**src/rtl/vga_pkg.sv**
```systemverilog
// Shared VGA screen-buffer constants and the fill-engine state/grant encodings.
`timescale 1ns/1ps
package vga_pkg;

    localparam int H_TILES     = 80;
    localparam int V_TILES     = 30;
    localparam int SINGLE_DATA = 7;
    localparam int STRB_WIDTH  = 4;
    localparam int NUM_ADDRS   = (H_TILES * V_TILES) / STRB_WIDTH;
    localparam int ADDR_WIDTH  = 10;
    localparam int DATA_WIDTH  = SINGLE_DATA * STRB_WIDTH;

    typedef enum logic [1:0] {
        ST_IDLE   = 2'd0,
        ST_FILL   = 2'd1,
        ST_FINISH = 2'd2
    } fill_state_e;

    typedef enum logic {
        GR_AXI  = 1'b0,
        GR_FILL = 1'b1
    } grant_e;

endpackage

```
**src/rtl/vga_buf_arbiter.sv**
```systemverilog
// Screen-buffer write-port arbiter: shares the single write port between the
// AXI-lite write path and a range fill engine with round-robin on conflict.
`timescale 1ns/1ps
module vga_buf_arbiter
    import vga_pkg::*;
#(
    parameter int NUM_ADDRS   = vga_pkg::NUM_ADDRS,
    parameter int ADDR_WIDTH  = vga_pkg::ADDR_WIDTH,
    parameter int DATA_WIDTH  = vga_pkg::DATA_WIDTH,
    parameter int SINGLE_DATA = vga_pkg::SINGLE_DATA,
    parameter int STRB_WIDTH  = vga_pkg::STRB_WIDTH
) (
    input  logic                   clk_i,
    input  logic                   rst_i,
    input  logic                   axi_wr_valid_i,
    output logic                   axi_wr_ready_o,
    input  logic [ADDR_WIDTH-1:0]  axi_wr_addr_i,
    input  logic [STRB_WIDTH-1:0]  axi_wr_strb_i,
    input  logic [DATA_WIDTH-1:0]  axi_wr_data_i,
    input  logic                   fill_start_i,
    input  logic                   fill_abort_i,
    input  logic [ADDR_WIDTH-1:0]  fill_first_i,
    input  logic [ADDR_WIDTH-1:0]  fill_last_i,
    input  logic [SINGLE_DATA-1:0] fill_char_i,
    output logic                   fill_busy_o,
    output logic                   fill_done_o,
    output logic                   fill_err_o,
    output logic                   wr_en_o,
    output logic [ADDR_WIDTH-1:0]  w_addr_o,
    output logic [STRB_WIDTH-1:0]  w_strb_o,
    output logic [DATA_WIDTH-1:0]  din_o
);

    localparam logic [ADDR_WIDTH-1:0] LAST_LEGAL = ADDR_WIDTH'(NUM_ADDRS - 1);

    fill_state_e            state_reg, state_next;
    grant_e                 last_grant_reg, last_grant_next;
    logic [ADDR_WIDTH-1:0]  ptr_reg, ptr_next;
    logic [ADDR_WIDTH-1:0]  last_reg, last_next;
    logic [SINGLE_DATA-1:0] char_reg, char_next;
    logic                   err_next;
    logic                   grant_axi, grant_fill, range_ok;

    logic                   wr_en_reg, busy_reg, done_reg, err_reg;
    logic [ADDR_WIDTH-1:0]  w_addr_reg;
    logic [STRB_WIDTH-1:0]  w_strb_reg;
    logic [DATA_WIDTH-1:0]  din_reg;

    assign range_ok = (fill_first_i <= fill_last_i) && (fill_last_i <= LAST_LEGAL);

    always_comb begin
        state_next      = state_reg;
        last_grant_next = last_grant_reg;
        ptr_next        = ptr_reg;
        last_next       = last_reg;
        char_next       = char_reg;
        err_next        = 1'b0;
        grant_axi       = 1'b0;
        grant_fill      = 1'b0;
        case (state_reg)
            ST_IDLE: begin
                grant_axi = axi_wr_valid_i;
                if (fill_start_i) begin
                    if (range_ok) begin
                        ptr_next   = fill_first_i;
                        last_next  = fill_last_i;
                        char_next  = fill_char_i;
                        state_next = ST_FILL;
                    end else begin
                        err_next = 1'b1;
                    end
                end
            end
            ST_FILL: begin
                // The fill engine always requests here, so AXI only wins
                // when the previous contested slot went to the fill.
                if (axi_wr_valid_i && (last_grant_reg == GR_FILL)) begin
                    grant_axi       = 1'b1;
                    last_grant_next = GR_AXI;
                end else begin
                    grant_fill      = 1'b1;
                    last_grant_next = GR_FILL;
                    ptr_next        = ptr_reg + ADDR_WIDTH'(1);
                end
                if ((grant_fill && (ptr_reg == last_reg)) || fill_abort_i) begin
                    state_next = ST_FINISH;
                end
            end
            ST_FINISH: begin
                grant_axi  = axi_wr_valid_i;
                state_next = ST_IDLE;
            end
            default: state_next = ST_IDLE;
        endcase
    end

    always_ff @(posedge clk_i or posedge rst_i) begin
        if (rst_i) begin
            state_reg      <= ST_IDLE;
            last_grant_reg <= GR_FILL;
            ptr_reg        <= '0;
            last_reg       <= '0;
            char_reg       <= '0;
            wr_en_reg      <= 1'b0;
            w_addr_reg     <= '0;
            w_strb_reg     <= '0;
            din_reg        <= '0;
            busy_reg       <= 1'b0;
            done_reg       <= 1'b0;
            err_reg        <= 1'b0;
        end else begin
            state_reg      <= state_next;
            last_grant_reg <= last_grant_next;
            ptr_reg        <= ptr_next;
            last_reg       <= last_next;
            char_reg       <= char_next;
            busy_reg       <= (state_next != ST_IDLE);
            done_reg       <= (state_next == ST_FINISH);
            err_reg        <= err_next;
            wr_en_reg      <= grant_axi | grant_fill;
            if (grant_axi) begin
                w_addr_reg <= axi_wr_addr_i;
                w_strb_reg <= axi_wr_strb_i;
                din_reg    <= axi_wr_data_i;
            end else if (grant_fill) begin
                w_addr_reg <= ptr_reg;
                w_strb_reg <= {STRB_WIDTH{1'b1}};
                din_reg    <= DATA_WIDTH'({STRB_WIDTH{char_reg}});
            end else begin
                w_addr_reg <= '0;
                w_strb_reg <= '0;
                din_reg    <= '0;
            end
        end
    end

    assign axi_wr_ready_o = axi_wr_valid_i & grant_axi;
    assign fill_busy_o    = busy_reg;
    assign fill_done_o    = done_reg;
    assign fill_err_o     = err_reg;
    assign wr_en_o        = wr_en_reg;
    assign w_addr_o       = w_addr_reg;
    assign w_strb_o       = w_strb_reg;
    assign din_o          = din_reg;

endmodule

```
**config.mk**
```make
export PLATFORM = ihp-sg13g2
export DESIGN_NAME = vga_buf_arbiter
export DESIGN_NICKNAME = d
export VERILOG_FILES = /design/src/rtl/vga_pkg.sv /design/src/rtl/vga_buf_arbiter.sv
export SDC_FILE = /design/constraint.sdc
export NUM_CORES = 1
export LEC_CHECK = 0
export ABC_AREA = 1
export BUFFER_PORTS_ARGS = -buffer_cell sg13g2_buf_2
export CORE_ASPECT_RATIO = 1.2
export CORE_UTILIZATION = 34
export DETAILED_ROUTE_END_ITERATION = 10
export GPL_TIMING_DRIVEN = 0
export SYNTH_ARGS = -nofsm -noshare
export SYNTH_HDL_FRONTEND = slang
export SYNTH_SLANG_ARGS = --single-unit
```
**constraint.sdc**
```tcl
create_clock -name clk_i -period 1.7 [get_ports clk_i]
set_input_delay 0.17 -clock clk_i [delete_from_list [all_inputs] [get_ports clk_i]]
set_output_delay 0.17 -clock clk_i [all_outputs]
set_load 0.01 [all_outputs]
```
==> impl_metrics.env, run 1 <==
export IMPL_status="finished, violations left"
export IMPL_failed_checks="fanout limit"
export IMPL_slew_viol_final=0
export IMPL_gp_congestion=0.549
export IMPL_p_per_area_nw_per_um2=743
export IMPL_ir_worst_vdd_uv=10700
export IMPL_hold_viol=0
export IMPL_globalRouteOverflowTotal=0
export IMPL_cts_sinks=75
export IMPL_wl_mm=14.7
export IMPL_wl_per_cell_um=25.3
export IMPL_syn_area_per_cell_um2=15.5
export IMPL_area_delta_synth_final_pct=32.6
export IMPL_hold_class="in2reg"
export IMPL_slew_limit_headroom=0.900
export IMPL_worst_endpoint_required_ns=1.87
export IMPL_cts_max_level=4
export IMPL_dpl_instance_area_um2=7670
export IMPL_cts_tree="built"
export IMPL_fin_area_um2=8450
export IMPL_yosysSeqAreaShare=0.577
export IMPL_largest_reg_flops=28
export IMPL_num_vias=3133
export IMPL_setup_ws_ns=0.201
export IMPL_p_leak_nw=672
export IMPL_final_common_cell="buf_2"
export IMPL_hpwl_mm=12.1
export IMPL_tapCellCount=0
export IMPL_drive_gt1_frac=0.263
export IMPL_fin_skew_ns=0.00782
export IMPL_die_x_um=160
export IMPL_final_nets=653
export IMPL_cts_buffers=17
export IMPL_drv_fanout=1
export IMPL_setup_viol=0
export IMPL_ys_ff_latch=75
export IMPL_period_share=0.882
export IMPL_final_cell_mix="buf_2 (123), nand2_1 (85), inv_1 (84)"
export IMPL_antenna_left=0
export IMPL_fmax_mhz=667
export IMPL_grt_max_degree=17
export IMPL_synth_comb_area_leader="simple AND/OR/NAND/NOR gates"
export IMPL_die_height_um=185
export IMPL_grt_pass1_wl_mm=22.6
export IMPL_grt_use_total=0.0700
export IMPL_first_iter_violations=144
export IMPL_preCtsSetupSlack_ns=-0.178
export IMPL_coreArea_um2=18300
export IMPL_synth_cell_types=25
export IMPL_synthesis_area_um2=6370
export IMPL_seqCellArea_um2=3670
export IMPL_hold_worst_slack_ns=0.0448
export IMPL_worstSetupStartpointType="flop"
export IMPL_worstPathArrival_ns=1.67
export IMPL_rows=39
export IMPL_ctsRootBufferMaster="buf_8"
export IMPL_postCtsSetupBuffers=0
export IMPL_filler_cell_count=1102
export IMPL_viasPerCell=5.38
export IMPL_io_buffers=120
export IMPL_yosys_area_share_simple=0.179
export IMPL_drt_first_pass_iters=4
export IMPL_multi_input_area_um2=2100
export IMPL_cp_max_fo=8
export IMPL_cts_path_max_buffers=2
export IMPL_ctsHoldBuffers=0
export IMPL_critPathKind="reg2reg"
export IMPL_synthXorXnorAreaFrac=0.0228
export IMPL_worst_slew_pin_slew_ns=0.250
export IMPL_clock_latency_ns=0.29
export IMPL_synthMuxAreaShare=0
export IMPL_antenna_cells=0
export IMPL_drc=0
export IMPL_period_minus_slack_ns=1.50
export IMPL_final_setup_tns_ns=0
export IMPL_grt_antenna_before_repair=0
export IMPL_clkSlewWorstSetupHoldPaths_ns=0.03
export IMPL_yosysWarningCount=1
export IMPL_power_w=0.00628
export IMPL_synth_cells=411
export IMPL_worstSetupEndpointType="flop"
export IMPL_dieArea_um2=29600
export IMPL_synth_fp_nets=485
export IMPL_initial_core_util=0.348
export IMPL_synth_compound_area_share=0.128
export IMPL_grt_pass1_vias=3293
export IMPL_rsz0062_at_grt="no"
export IMPL_ios=121
export IMPL_cap_violations=0
-- synthesized netlist by cell type --
master,number,share of area
nor2_2,4,0.0068
nor3_1,2,0.0028
nand2b_1,1,0.0014
nand2_1,85,0.097
nor3_2,1,0.0026
xnor2_1,8,0.018
xor2_1,2,0.0046
a21oi_1,19,0.027
inv_2,3,0.0034
dfrbpq_1,75,0.58
buf_1,8,0.0091
nor2b_1,4,0.0057
nor2_1,15,0.017
nand3b_1,2,0.0040
nand2_2,1,0.0017
buf_8,2,0.0074
and2_1,1,0.0014
and3_1,1,0.0020
nand3_1,22,0.031
buf_4,2,0.0046
o21ai_1,64,0.091
buf_2,1,0.0014
nand4_1,3,0.0051
inv_1,79,0.067
a22oi_1,6,0.010
-- logic make-up after synthesis --
| family | Yosys count |
|---|---|
| xor+xnor | 10 |
| buf+inv | 95 |
| flops | 75 |
| simple gates | 142 |
| compound gates | 89 |
-- worst max-delay path, cell delays in order (launching register included) --
cell and delay [ns]:
dfrbpq_1 0.17, inv_1 0.06, nor2_1 0.19, inv_1 0.13
nor2_2 0.07, buf_1 0.18, inv_2 0.13, buf_1 0.13
buf_1 0.18, nand3_1 0.09, nand2_1 0.06
-- layout make-up --
class	instances	area share
clock buffer	17	0.0887
timing repair buffer	149	0.154
sequential	75	0.435
inverter	82	0.0535
clock inverter	5	0.00322
multi-input combinational	241	0.249
buffer	13	0.0170
-- report_power, final --
group	total, W	switching (W)	internal, W
clock	0.00199	0.000576	0.00141
sequential	0.00323	0.000174	0.00305
combinational	0.00106	0.000619	0.000444
total	0.00628	0.00137	0.00491
-- repair_timing --
item	CTS	global route
gates resized for setup	0	2
hold endpoints to repair	0	0
endpoints found under the setup margin	0	9
-- through the flow --
step,util,instances
2_1_floorplan,-,411
3_3_place_gp,0.407,531
3_5_place_dp,0.419,560
4_1_cts,0.461,582
5_1_grt,0.461,582
6_report,0.461,582
-- layer usage --
metal / GRT usage / vias up / routed length, um
Metal1: - / 1690 / -
Metal2: 0.190 / 1387 / 8230
Metal3: 0.101 / 56 / 6210
Metal4: 0.000781 / 0 / 270
Metal5: 0 / - / 0
-- final timing paths --
| path | start | to | slack [ns] | depth (start not counted) |
|---|---|---|---|---|
| max | state_reg[0] | ptr_reg[2] | 0.20 | 10 |
| min | axi_wr_addr_i[5] | w_addr_o[5] | 0.04 | 3 |
| max reg2reg | state_reg[0] | ptr_reg[2] | 0.20 | 10 |
| min reg2reg | char_reg[1] | char_reg[1] | 0.29 | 2 |
| max in group asynchronous | rst_i | last_reg[4] | 0.71 | 6 |
| min in group asynchronous | rst_i | ptr_reg[5] | 0.23 | 3 |
Note: power is estimated with default switching activity, not from simulation.
==> run 2: changes to the inputs <==
Settings changed: PLACE_DENSITY set to 0.69.
==> run 2 against run 1 <==
Global-route usage barely moved. Cell area down 0.17%. Combinational power hardly changed. The flow still finishes with violations (fanout limit). Sequential share of layout area increased by 0.075 points. Total power is essentially flat.
==> impl_metrics.env, run 2 (synthesis gave the netlist of run 1 again) <==
export IMPL_cts_sinks=75
export IMPL_first_iter_violations=196
export IMPL_dieArea_um2=29600
export IMPL_wl_mm=15.0
export IMPL_coreArea_um2=18300
export IMPL_worst_endpoint_required_ns=1.84
export IMPL_worstSetupEndpointType="flop"
export IMPL_antenna_cells=0
export IMPL_ir_worst_vdd_uv=15200
export IMPL_globalRouteOverflowTotal=0
export IMPL_fin_skew_ns=0.00876
export IMPL_failed_checks="fanout limit"
export IMPL_p_leak_nw=669
export IMPL_die_height_um=185
export IMPL_drive_gt1_frac=0.264
export IMPL_final_common_cell="buf_2"
export IMPL_wl_metal2_mm=8.42
export IMPL_initial_core_util=0.348
export IMPL_cts_tree="built"
export IMPL_p_per_area_nw_per_um2=744
export IMPL_drc=0
export IMPL_num_vias=3162
export IMPL_largest_reg_flops=28
export IMPL_cts_path_max_buffers=2
export IMPL_slew_limit_headroom=0.902
export IMPL_hold_viol=0
export IMPL_clkSlewWorstSetupHoldPaths_ns=0.03
export IMPL_ios=121
export IMPL_drv_fanout=1
export IMPL_final_cell_mix="buf_2 (123), nand2_1 (85), inv_1 (84)"
export IMPL_slew_viol_final=0
export IMPL_hpwl_mm=12.4
export IMPL_cp_max_fo=8
export IMPL_status="finished, violations left"
export IMPL_worstSetupStartpointType="primary input"
export IMPL_gp_congestion=0.546
export IMPL_grt_max_degree=17
export IMPL_grt_use_total=0.0699
export IMPL_viasPerCell=5.45
export IMPL_final_setup_tns_ns=0
export IMPL_area_delta_synth_final_pct=32.4
export IMPL_fmax_mhz=656
export IMPL_tapCellCount=0
export IMPL_metal3WireLength_mm=6.04
export IMPL_grt_pass1_wl_mm=22.6
export IMPL_drt_first_pass_iters=4
export IMPL_grt_pass1_vias=3234
export IMPL_rsz0062_at_grt="no"
export IMPL_rows=39
export IMPL_hold_class="in2reg"
export IMPL_antenna_left=0
export IMPL_fin_cells=580
export IMPL_period_share=0.897
export IMPL_wl_metal4_um=491
export IMPL_cap_violations=0
export IMPL_fin_area_um2=8440
export IMPL_cts_buffers=17
export IMPL_r2r_start="state_reg[0]"
export IMPL_io_buffers=120
export IMPL_cts_max_level=4
export IMPL_final_nets=651
export IMPL_ctsRootBufferMaster="buf_8"
export IMPL_timing_critical_path_from="fill_last_i[3]"
export IMPL_power_w=0.00628
export IMPL_setup_viol=0
export IMPL_worstPathArrival_ns=1.67
export IMPL_worst_slew_pin_slew_ns=0.246
export IMPL_period_minus_slack_ns=1.52
export IMPL_grt_antenna_before_repair=0
export IMPL_filler_cell_count=1126
export IMPL_critPathKind="in2reg"
export IMPL_clock_latency_ns=0.29
export IMPL_wl_per_cell_um=25.8
export IMPL_dp_cells=558
export IMPL_min_from="axi_wr_addr_i[5]"
export IMPL_dpl_instance_area_um2=7660
export IMPL_die_x_um=160
[run 2: cell count changes in the layout (fill, tap and decap cells not counted), sizes merged]
| cell | previous run | this run |
|---|---|---|
| buf | 179 | 177 |
[run 2: worst paths after layout]
check,endpoint,slack (ns),depth (start not counted)
setup / recovery,char_reg[3],0.18,14
hold / removal,w_addr_o[5],0.04,3
setup reg to reg,ptr_reg[3],0.21,10
hold reg to reg,char_reg[0],0.29,2
max in group asynchronous,ptr_reg[9],0.81,5
min in group asynchronous,fill_busy_o,0.29,3
[run 2: final cells by class]
type | count | area (um^2) | area share
multi-input combinational | 241 | 2100 | 0.249
sequential | 75 | 3670 | 0.435
inverter | 82 | 452 | 0.0535
timing repair buffer | 147 | 1290 | 0.153
clock buffer | 17 | 749 | 0.0888
clock inverter | 5 | 27.2 | 0.00323
buffer | 13 | 143 | 0.0170
[run 2: repair_timing]
action | CTS | global route
setup endpoints to repair | 0 | 13
gates resized for setup | 0 | 2
hold buffers | 0 | 0
setup buffers | 0 | 0
[run 2: worst max-delay path: stages]
cell and delay, ns:
buf_2 0.07, inv_2 0.04, nor2_1 0.04, a21oi_1 0.12
nand3_1 0.15, nor3_2 0.11, nand3b_1 0.09, nand2_1 0.08
nand3_1 0.13, buf_8 0.12, buf_2 0.12, buf_4 0.11
buf_1 0.19, o21ai_1 0.13
[run 2: layer usage]
metal	GRT usage	up-vias	part of all wire
Metal1	-	1686	-
Metal2	0.195	1399	0.56
Metal3	0.0974	73	0.40
Metal4	0	4	0.033
Metal5	0	-	0.0013
[run 2: metrics by stage]
step,setup slack [ns],utilization,hold WS (ns)
after floorplan,0.0177,-,0.267
after global placement,-0.469,0.407,0.280
after detailed placement,-0.167,0.418,0.281
after CTS,0.129,0.460,0.0315
after global routing,0.0102,0.460,0.0113
final,0.176,0.460,0.0434
[run 2: power breakdown]
group	switching, W	internal [W]
clock network	0.000576	0.00141
registers	0.000173	0.00305
logic	0.000620	0.000443
total	0.00137	0.00491
==> run 3: changes to the inputs <==
--- a/config.mk
+++ b/config.mk
@@ -13,4 +13,6 @@
 export GPL_TIMING_DRIVEN = 0
 export PLACE_DENSITY = 0.69
+export SKIP_LAST_GASP = 1
+export SLEW_MARGIN = 40
 export SYNTH_ARGS = -nofsm -noshare
 export SYNTH_HDL_FRONTEND = slang
==> constraint.sdc (replaced) <==
create_clock -name clk_i -period 1.7 [get_ports clk_i]
set_input_delay 0.085 -clock clk_i [delete_from_list [all_inputs] [get_ports clk_i]]
set_output_delay 0.085 -clock clk_i [all_outputs]
set_load 0.01 [all_outputs]
==> run 3 against run 2 <==
The run still ends with fanout limit unresolved. Global-route usage up 0.45 points. Non-clock buffer count increased by 55. Sequential cell count stayed put. Core utilization grew 4.9 points. Count of clock-buffer cells in the layout unchanged. Sequential power is essentially flat. Critical path type unchanged. Largest cell class unchanged.
==> impl_metrics.env, run 3 (synthesis gave the netlist of run 1 again) <==
export IMPL_status="finished, violations left"
export IMPL_failed_checks="fanout limit"
export IMPL_drive_gt1_frac=0.244
export IMPL_fmax_mhz=656
export IMPL_power_w=0.00638
export IMPL_worst_endpoint_required_ns=1.85
export IMPL_dieArea_um2=29600
export IMPL_initial_core_util=0.348
export IMPL_cp_max_fo=8
export IMPL_viasPerCell=5.38
export IMPL_globalRouteOverflowTotal=0
export IMPL_ios=121
export IMPL_grt_max_degree=17
export IMPL_dp_cells=558
export IMPL_grt_pass1_wl_mm=24.4
export IMPL_critPathKind="in2reg"
export IMPL_period_minus_slack_ns=1.52
export IMPL_clock_latency_ns=0.29
export IMPL_wl_mm=16.0
export IMPL_cts_path_max_buffers=2
export IMPL_die_height_um=185
export IMPL_drv_fanout=1
export IMPL_crit_buf_inv=6
export IMPL_num_vias=3418
export IMPL_clkSlewWorstSetupHoldPaths_ns=0.03
export IMPL_slew_viol_final=0
export IMPL_antenna_left=0
export IMPL_final_common_cell="buf_2"
export IMPL_hpwl_mm=12.4
export IMPL_crit_family="buffers and inverters"
export IMPL_largest_reg_flops=28
export IMPL_slew_limit_headroom=0.901
export IMPL_ir_worst_vdd_uv=19900
export IMPL_p_leak_nw=642
export IMPL_cts_max_level=4
export IMPL_setup_viol=0
export IMPL_hold_class="in2reg"
export IMPL_fin_util=0.510
export IMPL_antenna_cells=0
export IMPL_crit_chain="dlygate4sd3_1 -> buf_2 -> a22oi_1 -> nor2_1 -> nor3_1 -> nor2b_1 -> nand2_1 -> nand2_1 -> nand3_1 -> buf_8 -> buf_2 -> buf_4 -> buf_2 -> nand2_1 -> o21ai_1"
export IMPL_wl_per_cell_um=25.2
export IMPL_critPathMaxStageDelay_ns=0.37
export IMPL_fin_skew_ns=0.00796
export IMPL_cts_tree="built"
export IMPL_worst_slew_pin_slew_ns=0.248
export IMPL_rsz0062_at_grt="no"
export IMPL_cp_slowest_cell="dlygate4sd3_1"
export IMPL_grt_antenna_before_repair=0
export IMPL_worstPathArrival_ns=1.67
export IMPL_die_x_um=160
export IMPL_io_buffers=120
export IMPL_grt_use_total=0.0744
export IMPL_cts_buffers=17
export IMPL_fin_cells=635
export IMPL_first_iter_violations=240
export IMPL_gp_congestion=0.546
export IMPL_period_share=0.896
export IMPL_grt_pass1_vias=3470
export IMPL_hold_viol=0
export IMPL_final_cell_mix="buf_2 (125), nand2_1 (85), inv_1 (84)"
export IMPL_ctsRootBufferMaster="buf_8"
export IMPL_setup_ws_ns=0.176
export IMPL_cts_sinks=75
export IMPL_drt_first_pass_iters=4
export IMPL_worstSetupStartpointType="primary input"
export IMPL_area_delta_synth_final_pct=46.6
export IMPL_coreArea_um2=18300
export IMPL_tapCellCount=0
export IMPL_cap_violations=0
export IMPL_final_nets=706
export IMPL_p_per_area_nw_per_um2=683
export IMPL_worstSetupEndpointType="flop"
export IMPL_drc=0
export IMPL_preCtsSetupSlack_ns=-0.0819
export IMPL_rows=39
[run 3: changes by cell type in the layout (fill, tap and decap cells not counted)]
| cell | change |
|---|---|
| dlygate4sd3_1 | +55 |
| buf_1 | -2 |
| buf_2 | +2 |
[run 3: through the flow]
| stage | cell area [um^2] | hold WS, ns | TNS, ns |
|---|---|---|---|
| 2_1_floorplan | 6370 | 0.184 | 0 |
| 3_3_place_gp | 7460 | 0.255 | -28.10 |
| 3_5_place_dp | 7660 | 0.255 | -0.867 |
| 4_1_cts | 9320 | 0.000333 | 0 |
| 5_1_grt | 9340 | 0.0110 | 0 |
| 6_report | 9340 | 0.0145 | 0 |
[run 3: final timing paths]
kind                                 from  depth (start not counted)          end  slack (ns)
min                        fill_last_i[8]                          3  last_reg[8]        0.01
min in group asynchronous           rst_i                          3  fill_busy_o        0.20
max reg2reg                  state_reg[0]                         10   ptr_reg[3]        0.20
max                        fill_last_i[1]                         15  char_reg[2]        0.18
max in group asynchronous           rst_i                          5   ptr_reg[9]        0.88
min reg2reg                   char_reg[6]                          2  char_reg[6]        0.29
[run 3: repair_timing]
item / CTS / global route
hold endpoints to repair: 55 / 1
resized for setup: 0 / 4
hold buffers: 54 / 1
setup endpoints to repair: 0 / 19
setup buffers: 0 / 0
[run 3: tightest hold or removal path, cell delays in order]
cell and delay, ns:
buf_2 0.07, inv_1 0.05, o21ai_1 0.06
[run 3: layout make-up]
cell class / count / area [um^2]
Buffer: 13 / 143
Clock buffer: 17 / 749
Clock inverter: 5 / 27.2
Fill cell: 1027 / 8990
Inverter: 82 / 452
Multi-Input combinational cell: 241 / 2100
Sequential cell: 75 / 3670
Timing Repair Buffer: 202 / 2190
[run 3: routing by layer]
metal,global-route usage,vias to the layer above,wire length [um]
Metal1,-,1799,-
Metal2,0.212,1528,9090
Metal3,0.101,86,6250
Metal4,0,5,615
Metal5,0,-,38
[run 3: report_power, final]
group	total [W]	switching [W]	internal (W)
clock	0.00199	0.000577	0.00141
sequential	0.00323	0.000179	0.00305
combinational	0.00115	0.000640	0.000512
total	0.00638	0.00140	0.00498
